==> config.mk <==
export PLATFORM = ihp-sg13g2
export DESIGN_NAME = sequence_generator
export DESIGN_NICKNAME = d
export VERILOG_FILES = /design/src/rtl/sequence_generator.sv
export SDC_FILE = /design/constraint.sdc
export NUM_CORES = 1
export LEC_CHECK = 0
export ABC_AREA = 1
export BUFFER_PORTS_ARGS = -buffer_cell sg13g2_buf_2
export CAP_MARGIN = 20
export CORE_MARGIN = 18
export CORE_UTILIZATION = 45
export DETAILED_ROUTE_END_ITERATION = 10
export GPL_TIMING_DRIVEN = 1
export PLACE_DENSITY_LB_ADDON = 0.12
export REMOVE_ABC_BUFFERS = 1
export SKIP_CTS_REPAIR_TIMING = 1
export SYNTH_ARGS = -nofsm -noshare
export SYNTH_HDL_FRONTEND = slang
export SYNTH_SLANG_ARGS = --single-unit
==> constraint.sdc <==
create_clock -name clk -period 0.9 [get_ports clk]
set_input_delay 0.27 -clock clk [delete_from_list [all_inputs] [get_ports clk]]
set_output_delay 0.27 -clock clk [all_outputs]
set_load 0.02 [all_outputs]
==> src/rtl/sequence_generator.sv <==
// sequence_generator: repeats a latched WIDTH-bit pattern MSB first with optional idle gaps
module sequence_generator #(
  parameter int WIDTH = 4,
  parameter int REP_W = 4,
  parameter int GAP = 1,
  parameter logic IDLE_LEVEL = 1'b0
) (
  input  logic             clk,
  input  logic             reset,
  input  logic             start,
  input  logic [WIDTH-1:0] pattern,
  input  logic [REP_W-1:0] reps,
  input  logic             abort,
  output logic             ready,
  output logic             busy,
  output logic             data_out,
  output logic             data_valid,
  output logic             done
);
  localparam int BW = $clog2(WIDTH);
  typedef enum logic [1:0] {S_IDLE, S_SEND, S_GAP, S_DONE} state_t;
  state_t state, state_nx;
  logic [WIDTH-1:0] shift_reg, pat_reg;
  logic [BW-1:0] bit_cnt;
  logic [REP_W-1:0] rep_left;
  logic last_bit, gap_last;
  assign last_bit = bit_cnt == '0;
  if (GAP > 0) begin : g_gap
    localparam int GW = $clog2(GAP + 1);
    logic [GW-1:0] gap_cnt;
    // gap counter: loaded on entry to the gap, counts down to its last cycle
    always_ff @(posedge clk)
      gap_cnt <= reset ? '0
               : (state == S_SEND && state_nx == S_GAP) ? GW'(GAP - 1)
               : (state == S_GAP && gap_cnt != '0) ? gap_cnt - 1'b1
               : gap_cnt;
    assign gap_last = gap_cnt == '0;
  end else begin : g_no_gap
    assign gap_last = 1'b1;
  end
  // state register
  always_ff @(posedge clk)
    state <= reset ? S_IDLE : state_nx;
  // next state; abort beats start and cancels any active phase without a done pulse
  always_comb begin
    state_nx = state;
    case (state)
      S_IDLE: state_nx = (start && !abort) ? S_SEND : S_IDLE;
      S_SEND: state_nx = abort ? S_IDLE
                       : !last_bit ? S_SEND
                       : rep_left == '0 ? S_DONE
                       : (GAP > 0) ? S_GAP : S_SEND;
      S_GAP:  state_nx = abort ? S_IDLE : gap_last ? S_SEND : S_GAP;
      default: state_nx = S_IDLE;
    endcase
  end
  // datapath: latch on acceptance, shift per bit, reload the pattern copy between repetitions
  always_ff @(posedge clk) begin
    if (reset) begin
      shift_reg <= '0;
      pat_reg <= '0;
      bit_cnt <= '0;
      rep_left <= '0;
    end else if (state == S_IDLE && start && !abort) begin
      shift_reg <= pattern;
      pat_reg <= pattern;
      rep_left <= reps;
      bit_cnt <= BW'(WIDTH - 1);
    end else if (state == S_SEND && !abort) begin
      if (last_bit && rep_left != '0) begin
        shift_reg <= pat_reg;
        rep_left <= rep_left - 1'b1;
        bit_cnt <= BW'(WIDTH - 1);
      end else begin
        shift_reg <= shift_reg << 1;
        bit_cnt <= bit_cnt - 1'b1;
      end
    end
  end
  // outputs decoded from the registered state
  always_comb begin
    ready = state == S_IDLE;
    busy = state != S_IDLE;
    data_valid = state == S_SEND;
    data_out = data_valid ? shift_reg[WIDTH-1] : IDLE_LEVEL;
    done = state == S_DONE;
  end
endmodule

# After elaboration in Yosys (flattened, before gate mapping)
# Cells that the tools add are included.
[totals]
regBits = 17
word_cells = 47
inputBits = 12
[op_classes]
mux = 17
n_addsub = 3
reduce_logical = 17
n_eq_ne = 4
[op_table]
columns = ["cell", "n"]
rows = [
  ["2-to-1 mux 4 bit", 6],
  ["2-to-1 mux 2 bit", 7],
  ["logical AND 1 bit", 7],
  ["== test 2 bit, second input constant", 3],
  ["case mux 2 bit (3 select lines)", 1],
  ["nonzero test 2 bit", 3],
  ["logical NOT 2 bit", 2],
  ["logical NOT 4 bit", 1],
  ["nonzero test 4 bit", 1],
  ["subtractor 4 x 1 -> 4 bit, second input constant", 1],
  ["2-to-1 mux 1 bit", 3],
  ["== test 2 x 1 -> 1 bit, second input constant", 1],
  ["AND reduction 2 bit", 1],
  ["OR reduction 2 bit", 1],
  ["subtractor 2 x 1 -> 2 bit, second input constant", 1],
  ["logical NOT 1 bit", 1],
  ["subtractor 1 bit, second input constant", 1],
]

# Longest topological paths before layout
# Gate-level depths: netlist (run 1).
[depth]
word_depth = 8
mapped_depth = 9
mapped_depth_nobuf = 9

# Worst setup path before layout (run 1)
# OpenSTA, ideal clock, no wires.
[synth_path]
path_kind = "reg-to-reg"
from = "reg state[1]"
to = "reg rep_left[2]"
stages_incl_launch_ff = 9
t_required_ns = 0.781
arrival_ns = 0.824
slack_ns = -0.043
synth_period_minus_slack_ns = 0.943
setup_ns = 0.119
path_cell_list = "dfrbpq_1 -> nor2_2 -> nand3_1 -> buf_4 -> inv_4 -> buf_4 -> nand2b_1 -> a21oi_1 -> nor2_1"
[synth_via]
elab_chain_len = 5
word_cells_on_any_way = 9
[synth_rtl]
columns = ["item", "line", "text"]
rows = [
  ["start, declared", "22", "state_t state, state_nx;"],
  ["start signal, assigned", "43", "state <= reset ? S_IDLE : state_nx;"],
  ["logical NOT 2 bit (*)", "--", ""],
  ["named net ready", "14", "output logic ready,"],
  ["logical AND 1 bit (*) (2 in series)", "64", "end else if (state == S_IDLE && start && !abort) begin"],
  ["nonzero test 2 bit (no line)", "--", ""],
  ["AND reduction 2 bit (no line)", "--", ""],
  ["end signal, assigned", "67", "rep_left <= reps;"],
  ["end signal, assigned", "72", "rep_left <= rep_left - 1'b1;"],
  ["end, declared", "25", "logic [REP_W-1:0] rep_left;"],
]
# Mark *: on every way through the listed nets, which the timed path passes. The rest lies on a longest branch.
# A chain may end at the register's enable or synchronous reset.

# Worst setup path in the final report (run 1)
[layout_path]
from = "reg state[0]"
to = "out data_out"
[layout_via]
elab_chain_len = 2
[layout_rtl]
columns = ["item", "line", "text"]
rows = [
  ["== test 2 x 1 -> 1 bit", "84", "data_valid = state == S_SEND;"],
  ["2-to-1 mux 1 bit", "85", "data_out = data_valid ? shift_reg[WIDTH-1] : IDLE_LEVEL;"],
  ["end, declared", "16", "output logic data_out,"],
]
# Every way passes these cells.

==> metrics.md, run 1 <==
| Metric | Value |
|---|---|
| Violated checks | `negative setup slack` |
| Leading area contributor after synthesis | `dfrbpq_1` |
| Final GP Congestion | `0.454` |
| FMAX | `slightly below 1000 MHz` |
| Seq pwr share | `0.622` |
| Count of different cell masters after synthesis | `25` |
| GRT Total Usage | `0.0544` |
| Slowest cell delay on critical path | `roughly 210 ps` |
| CTS Buf Count | `5` |
| Worst Path Buf+Inv | `3` |
| Relative slew slack | `0.913` |
| Switching pwr | `0.000387 W` |
| Maxcap violations | `0` |
| Die Wd | `between 90 and 100 µm` |
| DR WL/cell | `between 15 and 20 µm` |
| Most frequent cells in the layout | `24 x buf_2, 23 x buf_1, 21 x nand2_1, 17 x tiehi` |
| H-tree depth | `2` |
| Final WL | `approximately 3600 µm` |
| Max-fanout violation count | `0` |
| Sequential area share after synthesis | `0.471` |
| Status | `complete, but fails checks` |
| Register area | `840 µm²` |
| Fin. max-slew vios | `0` |
| Lkg Pwr | `between 90 and 100 nW` |
| P per Cell Area | `720 nW/µm²` |
| Clock share of power | `0.173` |
| Cell family with most CP delay | `buffers and inverters` |
| #FFs+latches synth | `17` |
| Final setup fails | `10` |
| Starting DRT DRC Count | `between 60 and 70` |
| Root Buffer | `buf_2` |
| DRT antenna net count | `0` |
| Critical path class | `flop to output port` |
| Remaining DRCs | `0` |
| Multi-input gate area | `~820 µm²` |
| Critical Path Sink Type | `output port` |
| CP Cell Sequence | `inv_2 -> nor2_2 -> buf_2 -> and2_1 -> buf_2` |
| Most used cell, CP | `buf_2` |
| Most area-consuming cells after synthesis | `dfrbpq_1 47%, nand2_1 9.8%, a21oi_1 8.2%, o21ai_1 5.6%, nand3_1 4.6%` |
| Core area | `3770 µm²` |
| Mapped Area | `between 1500 and 2000 µm²` |
| Area delta synth->final | `38.9%` |
| # fillers | `210` |
| Initial antenna violation count | `0` |
| Vias in the first global route | `947` |
| Hold crit path type | `primary input to flop` |
| Unrepaired setup endpoints after global routing | `yes` |
| Design area | `roughly 2500 µm²` |
| Pint | `approximately 0.0014 W` |
| Tcrit/Tclk final | `1.16` |
| Clock Latency Late Sink | `190 ps` |
| CP max FO | `3` |
| Setup crit start kind | `flop` |
| Hold Violations, Final | `0` |
| Die Ht | `98.7 µm` |
| Slowest-stage cell, CP | `dfrbpq_2` |
| TritonRoute pass-1 iters | `4` |
| Post-DP Area | `~2200 µm²` |
| Slew @ Worst Pin | `approximately 220 ps` |
| First-pass GRT wire length | `around 5600 µm` |
| Worst-path clk slew | `around 60 ps` |
| Nets | `just over 200` |
| Post-Syn Instances | `~120` |
| Vias per Instance | `between 4 and 5` |
| Die area | `9740 µm²` |
| Clock Skew | `about 5 ps` |
| Setup TNS | `-432 ps` |
| Total number of vias | `about 970` |
| Average size of a mapped cell | `14.3 µm²` |
| Layout cell share with drive strength beyond 1 | `0.294` |
| Worst EP required | `around 630 ps` |
| Most common cell after layout, fill and taps aside | `buf_2` |
| Worst vdd ir | `around 0.0070 V` |
| Maximum clock insertion buffer count | `2` |
| Largest net degree at the start of global routing | `9` |
| Yosys top cell area share | `0.471` |
| GRT overflow | `0` |
| IO Port Bufs | `16` |
| Switching fraction of total power | `0.219` |
| Arrival time of the worst setup path | `770 ps` |
| Tmin final | `between 1000 and 1500 ps` |
| Min Hold Slack | `255 ps` |
| Comb power frac | `0.205` |
| Top Ports | `17` |
| Rows | `16` |
| Number of synthesis warnings | `1` |
| CTS tree | `done` |
| Clock Sinks | `17` |
| # diodes | `0` |
| Detailed Place HPWL | `about 2600 µm` |
| Tap Cells | `0` |
| DP Worst Slack | `-161 ps` |
| Final WS setup | `-140 ps` |
| Initial core utilization | `0.469` |
-- metrics by stage --
step	instances	utilization	total power, W
3_5_place_dp	176	0.575	0.00139
4_1_cts	184	0.592	0.00168
3_3_place_gp	176	0.575	0.00138
2_1_floorplan	135	-	0.00128
5_1_grt	194	0.651	0.00185
6_report	194	0.651	0.00177
-- logic make-up after synthesis --
kind of cell | Yosys count | synth area share
DFF | 17 | 0.471
and+or+nand+nor | 59 | 0.288
xor gates and xnor gates | 1 | 0.00821
AOI/OAI and AO/OA | 28 | 0.146
buffers and inverters | 18 | 0.0831
other | 1 | 0.00410
-- worst register-to-register path, delay by kind of cell (launching register included) --
| family | cells | stage delay, ps |
|---|---|---|
| buffers and inverters | 2 | 220 |
| DFF | 1 | 200 |
| and+or+nand+nor | 6 | 430 |
-- power by group through the flow --
stage	logic, W	registers (W)	clock network (W)
floorplan	0.000163	0.00111	0
global placement	0.000268	0.00111	0
detailed placement	0.000272	0.00111	0
CTS	0.000274	0.00110	0.000313
global route	0.000397	0.00110	0.000355
finish	0.000362	0.00110	0.000307
-- per-layer routing --
metal | track usage | wire, µm | vias up
Metal1 | - | - | 536
Metal2 | 0.146 | 2090 | 409
Metal3 | 0.0789 | 1410 | 21
Metal4 | 0.00155 | 105 | 0
Metal5 | 0 | 0 | -
-- area by class of cell --
type | count | area share
clock buffer | 5 | 0.0185
inverter | 13 | 0.0332
multi-input combinational | 88 | 0.332
sequential | 17 | 0.342
timing repair buffer | 51 | 0.217
tie | 17 | 0.0502
clock inverter | 3 | 0.00665
-- cell usage after synthesis --
cell type	instances
inv_1	11
buf_4	2
and2_1	2
nor2_1	6
nand3_1	9
nand4_1	1
dfrbpq_1	17
a21oi_1	16
nor2b_1	1
nor3_1	1
xor2_1	1
buf_2	1
nor2_2	4
o21ai_1	11
buf_1	1
a21o_1	1
nand3b_1	3
inv_2	1
nand2_1	24
nand2b_1	4
nor2b_2	1
buf_8	1
nand2_2	3
tiehi	1
inv_4	1
-- path summary, 6_finish.rpt --
kind / start / endpoint / slack [ps] / cells past startpoint
min: pattern[3] / pat_reg[3]$_SDFFE_PP0P_ / 250 / 3
max reg2reg: rep_left[1]$_SDFFE_PP0P_ / rep_left[1]$_SDFFE_PP0P_ / -50 / 8
max: state[0]$_SDFF_PP0_ / data_out / -140 / 5
min reg2reg: shift_reg[0]$_SDFFE_PP0P_ / shift_reg[0]$_SDFFE_PP0P_ / 300 / 2
(Power assumes the default switching activity.)
==> run 2: changes to the inputs <==
--- a/config.mk
+++ b/config.mk
@@ -5,11 +5,10 @@
 export SDC_FILE = /design/constraint.sdc
 export NUM_CORES = 1
 export LEC_CHECK = 0
-export ABC_AREA = 1
 export BUFFER_PORTS_ARGS = -buffer_cell sg13g2_buf_2
 export CAP_MARGIN = 20
 export CORE_MARGIN = 18
-export CORE_UTILIZATION = 45
+export CORE_UTILIZATION = 40
 export DETAILED_ROUTE_END_ITERATION = 10
 export GPL_TIMING_DRIVEN = 1
 export PLACE_DENSITY_LB_ADDON = 0.12
==> run 2 against run 1 <==
The run still ends with negative setup slack unresolved. Clock-buffer cell count stayed put. Total power decreased by 8.9%. First-iteration DRC count grew 36%. Global-route usage decreased by 0.26 points. Routed wire length rose by 0.47%. Register-to-register slack lost 40 ps. Via count is 4.7% higher. Non-clock buffer count is 3 higher.
==> metrics.md, run 2 <==
| Metric | Value |
|---|---|
| Nets | `198 (-3.4%)` |
| Clock Sinks | `17 (unchanged)` |
| Initial antenna violation count | `0 (unchanged)` |
| Layout cell share with drive strength beyond 1 | `0.257 (-0.0371)` |
| Worst reg2reg setup slack | `-90 ps (-40 ps)` |
| Die area | `10,400 µm² (+7.1%)` |
| Average size of a mapped cell | `15.5 µm² (+8.5%)` |
| H-tree depth | `2 (unchanged)` |
| Post-DP Area | `2240 µm² (+3.1%)` |
| Final WL | `3620 µm (+0.47%)` |
| Cells after DPL | `172 (-2.3%)` |
| Final setup fails | `17 (+7)` |
| Vias per Instance | `5.41 (+8.6%)` |
| Worst EP required | `630 ps (about the same)` |
| Final WS setup | `-176 ps (-36.2 ps)` |
| First-pass GRT wire length | `5960 µm (+6.4%)` |
| Detailed Place HPWL | `2800 µm (+8.1%)` |
| Leading area contributor after synthesis | `dfrbpq_1` |
| Slowest-stage cell, CP | `dfrbpq_2` |
| Worst r2r dst | `shift_reg[0]$_SDFFE_PP0P_` |
| Clock Latency Late Sink | `190 ps (about the same)` |
| Total number of vias | `1,011 (+4.7%)` |
| Critical path class | `flop to output port` |
| Slew @ Worst Pin | `162 ps (-57.1 ps)` |
| Most area-consuming cells after synthesis | `dfrbpq_1 48%, a21oi_1 6.7%, nand2_1 5.0%, a221oi_1 4.1%, o21ai_1 4.1%` |
| Rows | `17 (+1)` |
| CTS tree | `done` |
| GRT overflow | `0 (unchanged)` |
| Lkg Pwr | `119 nW (+26%)` |
| Core Util, Final | `0.582 (-0.0687)` |
| CP max FO | `4 (+1)` |
| Top Ports | `17 (unchanged)` |
| #FFs+latches synth | `17 (unchanged)` |
| Count of different cell masters after synthesis | `31 (+24%)` |
| Worst vdd ir | `0.00420 V (-40%)` |
| Critical Path Sink Type | `output port` |
| Worst reg2reg path startpoint | `state[1]$_SDFF_PP0_` |
| Design area | `2460 µm² (+0.15%)` |
| Setup crit start kind | `flop` |
| TritonRoute pass-1 iters | `4 (unchanged)` |
| Maxcap violations | `0 (unchanged)` |
| Vias in the first global route | `987 (+4.2%)` |
| Max-fanout violation count | `0 (unchanged)` |
| Min Hold Slack | `250 ps (-5.10 ps)` |
| Sequential area share after synthesis | `0.476 (+0.00538)` |
| Clock Skew | `2.72 ps (-2.26 ps)` |
| Hold Violations, Final | `0 (unchanged)` |
| Yosys top cell area share | `0.476 (+0.00538)` |
| Worst Reg-to-Reg Cells | `6 (-2)` |
| Status | `complete, but fails checks` |
| Mapped Area | `1750 µm² (-1.1%)` |
| Most instantiated cells after synthesis | `17 x dfrbpq_1, 13 x a21oi_1, 12 x nand2_1` |
| Most common cell in the netlist | `dfrbpq_1` |
| Starting DRT DRC Count | `83 (+36%)` |
| # fillers | `264 (+26%)` |
| IO Port Bufs | `16 (unchanged)` |
| Unrepaired setup endpoints after global routing | `yes` |
| Most used cell, CP | `buf_8` |
| GRT Total Usage | `0.0518 (-0.00257)` |
| DRT antenna net count | `0 (unchanged)` |
| Arrival time of the worst setup path | `810 ps (+40 ps)` |
| Most frequent cells in the layout | `33 x buf_1, 20 x buf_2, 17 x tiehi, 13 x dfrbpq_1, 12 x a21oi_1` |
| CP Cell Sequence | `nand2b_2 -> inv_4 -> buf_8 -> and2_1 -> buf_8` |
| Final GP Congestion | `0.481 (+5.9%)` |
| Core area | `4230 µm² (+12%)` |
| Post-Syn Instances | `113 (-8.9%)` |
| FMAX | `929 MHz (-3.4%)` |
| Worst Setup SP | `state[1]$_SDFF_PP0_` |
| DR WL/cell | `19.4 µm (+4.2%)` |
| Hold crit path type | `primary input to flop` |
| Maximum clock insertion buffer count | `2 (unchanged)` |
| Relative slew slack | `0.935 (+0.0228)` |
| Initial core utilization | `0.414 (-0.0548)` |
| Tap Cells | `0 (unchanged)` |
| Violated checks | `negative setup slack` |
| Number of synthesis warnings | `1 (unchanged)` |
| Tmin final | `1080 ps (+36.2 ps)` |
| Area delta synth->final | `40.7%` |
| Largest net degree at the start of global routing | `9 (unchanged)` |
| Worst Setup EP | `data_out` |
| Root Buffer | `buf_2` |
| Fin. max-slew vios | `0 (unchanged)` |
| Most common cell after layout, fill and taps aside | `buf_1` |
| Worst-path clk slew | `50 ps (about the same)` |
| Slowest cell delay on critical path | `200 ps (about the same)` |
| Remaining DRCs | `0 (unchanged)` |
| Post-synth top flop | `dfrbpq_1` |
| Die Wd | `102 µm (+3.5%)` |
| P per Cell Area | `655 nW/µm² (-9.1%)` |
| # diodes | `0 (unchanged)` |
| Tcrit/Tclk final | `1.20 (+0.0402)` |
| CTS Buf Count | `5 (unchanged)` |
| Final Non-Filler Cells | `187 (-3.6%)` |
| Die Ht | `102 µm (+3.5%)` |
## run 2: area by class of cell
| type | count | area, µm² | area share |
|---|---|---|---|
| Clock buffer | 5 | 45.4 | 0.0184 |
| Clock inverter | 3 | 16.3 | 0.00664 |
| Inverter | 9 | 56.2 | 0.0229 |
| Multi-Input combinational cell | 82 | 871 | 0.354 |
| Sequential cell | 17 | 840 | 0.341 |
| Tie cell | 17 | 123 | 0.0501 |
| Timing Repair Buffer | 54 | 508 | 0.206 |
## run 2: metal layers
| layer | GRT usage | wire length [µm] | vias to the layer above |
|---|---|---|---|
| Metal5 | 0 | 0 | - |
| Metal4 | 0.00187 | 99 | 0 |
| Metal3 | 0.0812 | 1600 | 22 |
| Metal2 | 0.131 | 1930 | 452 |
| Metal1 | - | - | 537 |
## run 2: metrics by stage
step | total power [W] | worst slack [ps] | setup TNS, ps
floorplan | 0.00120 | -81.2 | -84.9
global placement | 0.00131 | -120 | -813
detailed placement | 0.00131 | -136 | -1250
CTS | 0.00159 | -231 | -1080
global route | 0.00169 | -233 | -2230
finish | 0.00161 | -176 | -1100
## run 2: kinds of logic (layout without fill, tap and decap cells)
kind of cell,after synthesis,after routing,synth area share
AOI/OAI and AO/OA,28,28,0.164
xor gates and xnor gates,1,1,0.00830
buffers and inverters,13,71,0.0539
DFF,17,17,0.476
muxes,3,3,0.0322
other,1,17,0.00415
and+or+nand+nor,50,50,0.261
## run 2: worst max-delay path: cells and delay by family (launching register included)
family	cells	cell delay [ps]
and+or+nand+nor	2	230
DFF	1	200
buffers and inverters	3	190
## run 2: power breakdown
| part | internal [W] | total, W | switching, W |
|---|---|---|---|
| combinational | 0.000112 | 0.000244 | 0.000132 |
| clock | 0.000120 | 0.000291 | 0.000171 |
| sequential | 0.00106 | 0.00108 | 0.0000131 |
## run 2: worst min path at each step
stage                              start                   endpoint  slack [ps]  cells after the start
3_3_place_gp   shift_reg[3]$_SDFFE_PP0P_  shift_reg[3]$_SDFFE_PP0P_         280                      2
5_1_grt                          reps[3]   rep_left[3]$_SDFFE_PP0P_         230                      3
3_5_place_dp   shift_reg[2]$_SDFFE_PP0P_  shift_reg[2]$_SDFFE_PP0P_         290                      2
4_1_cts                          reps[3]   rep_left[3]$_SDFFE_PP0P_         250                      3
6_report                         reps[3]   rep_left[3]$_SDFFE_PP0P_         250                      3
2_1_floorplan  shift_reg[3]$_SDFFE_PP0P_  shift_reg[3]$_SDFFE_PP0P_         260                      2
==> run 3: changes to the inputs <==
--- a/config.mk
+++ b/config.mk
@@ -5,13 +5,13 @@
 export SDC_FILE = /design/constraint.sdc
 export NUM_CORES = 1
 export LEC_CHECK = 0
-export BUFFER_PORTS_ARGS = -buffer_cell sg13g2_buf_2
+export BUFFER_PORTS_ARGS = -buffer_cell sg13g2_buf_4
 export CAP_MARGIN = 20
 export CORE_MARGIN = 18
 export CORE_UTILIZATION = 40
 export DETAILED_ROUTE_END_ITERATION = 10
 export GPL_TIMING_DRIVEN = 1
-export PLACE_DENSITY_LB_ADDON = 0.12
+export PLACE_DENSITY_LB_ADDON = 0.15
 export REMOVE_ABC_BUFFERS = 1
 export SKIP_CTS_REPAIR_TIMING = 1
 export SYNTH_ARGS = -nofsm -noshare
==> run 3 against run 2 <==
The flow still finishes with violations (negative setup slack). Register-to-register slack about the same. Critical path depth down 1. Sequential share of layout area down 0.69 points. Fmax up 4.2%. Combinational power up 6%. Die area unchanged. Clock power up 7%. Total power up 1.9%. Critical path type unchanged. Critical endpoint unchanged. Largest cell class unchanged.
==> metrics.md, run 3 (same netlist as run 2, synthesis figures left out) <==
| Metric | Value |
|---|---|
| # diodes | `0 (unchanged)` |
| DP Worst Slack | `-97.9 ps (+37.6 ps)` |
| Starting DRT DRC Count | `58 (-30%)` |
| Pint | `0.00130 W (+0.63%)` |
| Register area | `836 µm² (-0.43%)` |
| DRT antenna net count | `0 (unchanged)` |
| Die Ht | `102 µm (unchanged)` |
| Min Hold Slack | `220 ps (-29.4 ps)` |
| TritonRoute pass-1 iters | `4 (unchanged)` |
| Slowest cell delay on critical path | `210 ps (about the same)` |
| Worst vdd ir | `0.00587 V (+40%)` |
| Clock share of power | `0.189 (+0.009)` |
| Tap Cells | `0 (unchanged)` |
| Root Buffer | `buf_2` |
| Critical path class | `flop to output port` |
| Core Util, Final | `0.592 (+0.00945)` |
| Final GP Congestion | `0.484 (+0.67%)` |
| Worst Setup EP | `data_out` |
| Top Ports | `17 (unchanged)` |
| Rows | `17 (unchanged)` |
| Hold Violations, Final | `0 (unchanged)` |
| Vias in the first global route | `983 (-0.41%)` |
| Setup crit start kind | `flop` |
| Comb power frac | `0.158 (+0.006)` |
| # fillers | `246 (-6.8%)` |
| Worst Path Buf+Inv | `2 (-1)` |
| Cell family with most CP delay | `simple AND/OR/NAND/NOR gates` |
| Slew @ Worst Pin | `175 ps (+13.1 ps)` |
| Area delta synth->final | `42.9%` |
| CTS tree | `done` |
| Unrepaired setup endpoints after global routing | `yes` |
| Critical Path Sink Type | `output port` |
| Most frequent cells in the layout | `26 x buf_1, 17 x tiehi, 15 x dfrbpq_1, 14 x buf_4, 12 x a21oi_1` |
| Final WS setup | `-133 ps (+43.1 ps)` |
| P per Cell Area | `657 nW/µm² (+0.25%)` |
| CTS Buf Count | `5 (unchanged)` |
| CP Cell Sequence | `nand2b_2 -> inv_4 -> and2_1 -> buf_8` |
| WL Metal4 | `137 µm (+38%)` |
| Maximum clock insertion buffer count | `2 (unchanged)` |
| Die area | `10,400 µm² (unchanged)` |
| Final WL | `3730 µm (+2.8%)` |
| Cells after DPL | `170 (-1.2%)` |
| Violated checks | `negative setup slack` |
| Hold crit path type | `primary input to flop` |
| Detailed Place HPWL | `2820 µm (+0.72%)` |
| Slowest-stage cell, CP | `dfrbpq_2` |
| Arrival time of the worst setup path | `760 ps (-50 ps)` |
| GRT Total Usage | `0.0506 (-0.00119)` |
| Most common cell after layout, fill and taps aside | `buf_1` |
| Worst-path clk slew | `60 ps (about the same)` |
| Status | `complete, but fails checks` |
| Initial antenna violation count | `0 (unchanged)` |
| Crit. path cell count | `4 (-1)` |
| Worst reg2reg setup slack | `-100 ps (about the same)` |
| Tcrit/Tclk final | `1.15 (-0.0479)` |
| First-pass GRT wire length | `5630 µm (-5.6%)` |
| Max-fanout violation count | `0 (unchanged)` |
| Final Non-Filler Cells | `183 (-2.1%)` |
| Die Wd | `102 µm (unchanged)` |
| Tmin final | `1030 ps (-43.1 ps)` |
| Clock Latency Late Sink | `200 ps (about the same)` |
| Worst Setup SP | `state[1]$_SDFF_PP0_` |
| Worst reg2reg path startpoint | `state[1]$_SDFF_PP0_` |
| Lkg Pwr | `120 nW (+0.70%)` |
| Switching pwr | `0.000338 W (+7.0%)` |
| Switching fraction of total power | `0.206 (+0.00983)` |
| Clock Sinks | `17 (unchanged)` |
| Maxcap violations | `0 (unchanged)` |
| GRT overflow | `0 (unchanged)` |
| Vias per Instance | `5.40 (about the same)` |
| Worst EP required | `630 ps (about the same)` |
| H-tree depth | `2 (unchanged)` |
| Final setup fails | `15 (-2)` |
| CP max FO | `4 (unchanged)` |
| Remaining DRCs | `0 (unchanged)` |
| DR WL/cell | `20.4 µm (+5.1%)` |
| Initial core utilization | `0.414 (unchanged)` |
| Core area | `4230 µm² (unchanged)` |
| Multi-input gate area | `867 µm² (-0.42%)` |
| FMAX | `968 MHz (+4.2%)` |
| Nets | `194 (-2.0%)` |
| Total number of vias | `989 (-2.2%)` |
| Relative slew slack | `0.930 (-0.00521)` |
| Metal2 WL | `1960 µm (+1.8%)` |
| Clock Skew | `5.43 ps (+2.71 ps)` |
| Seq pwr share | `0.654 (-0.014)` |
| IO Port Bufs | `16 (unchanged)` |
| Wire length on Metal3 | `1630 µm (+1.9%)` |
| Worst r2r dst | `shift_reg[0]$_SDFFE_PP0P_` |
| Worst Reg-to-Reg Cells | `6 (unchanged)` |
| Layout cell share with drive strength beyond 1 | `0.257 (about the same)` |
| Largest net degree at the start of global routing | `9 (unchanged)` |
| Setup TNS | `-1100 ps (+2.87 ps)` |
| Fin. max-slew vios | `0 (unchanged)` |
==> run 3: changes by cell type in the layout (fill, tap and decap cells not counted), moves of 2 or more <==
cell      before  now
dfrbpq_2       4    2
dfrbpq_1      13   15
buf_4          1   14
buf_1         33   26
buf_2         20   10
==> run 3: how the worst min path moves through the flow <==
stage	start	endpoint	slack, ps	cells after the start
floorplan	shift_reg[3]$_SDFFE_PP0P_	shift_reg[3]$_SDFFE_PP0P_	260	2
global placement	shift_reg[3]$_SDFFE_PP0P_	shift_reg[3]$_SDFFE_PP0P_	280	2
detailed placement	shift_reg[2]$_SDFFE_PP0P_	shift_reg[2]$_SDFFE_PP0P_	280	2
CTS	abort	state[0]$_SDFF_PP0_	200	2
global route	abort	state[0]$_SDFF_PP0_	190	2
finish	abort	state[0]$_SDFF_PP0_	220	2
==> run 3: cell type report <==
cell class,count,area share
clock buffers,5,0.0181
clock inverters,3,0.00653
inverters,9,0.0225
multi-input cells,82,0.347
flip-flops and latches,17,0.335
tie cells,17,0.0493
repair buffers,50,0.222
==> run 3: worst register-to-register path, delay by kind of cell (launching register included) <==
family | cells | stage delay (ps)
AOI/OAI and AO/OA | 2 | 260
buffers and inverters | 2 | 150
DFF | 1 | 210
and+or+nand+nor | 2 | 280
==> run 3: per-stage QoR <==
| step | total power (W) | area, µm² |
|---|---|---|
| floorplan | 0.00120 | 1830 |
| global placement | 0.00131 | 2300 |
| detailed placement | 0.00132 | 2300 |
| CTS | 0.00162 | 2360 |
| global route | 0.00172 | 2500 |
| finish | 0.00164 | 2500 |
==> run 3: power groups by stage <==
stage               sequential, W  combinational (W)  clock, W
floorplan                 0.00109           0.000112         0
global placement          0.00109           0.000224         0
detailed placement        0.00109           0.000226         0
CTS                       0.00107           0.000227  0.000322
global route              0.00107           0.000284  0.000361
finish                    0.00107           0.000259  0.000310
==> run 3: metal layers <==
| metal | GRT usage | part of all wire | vias up |
|---|---|---|---|
| Metal5 | 0 | 0 | - |
| Metal4 | 0 | 0.037 | 0 |
| Metal3 | 0.0819 | 0.44 | 25 |
| Metal2 | 0.127 | 0.53 | 435 |
| Metal1 | - | - | 529 |
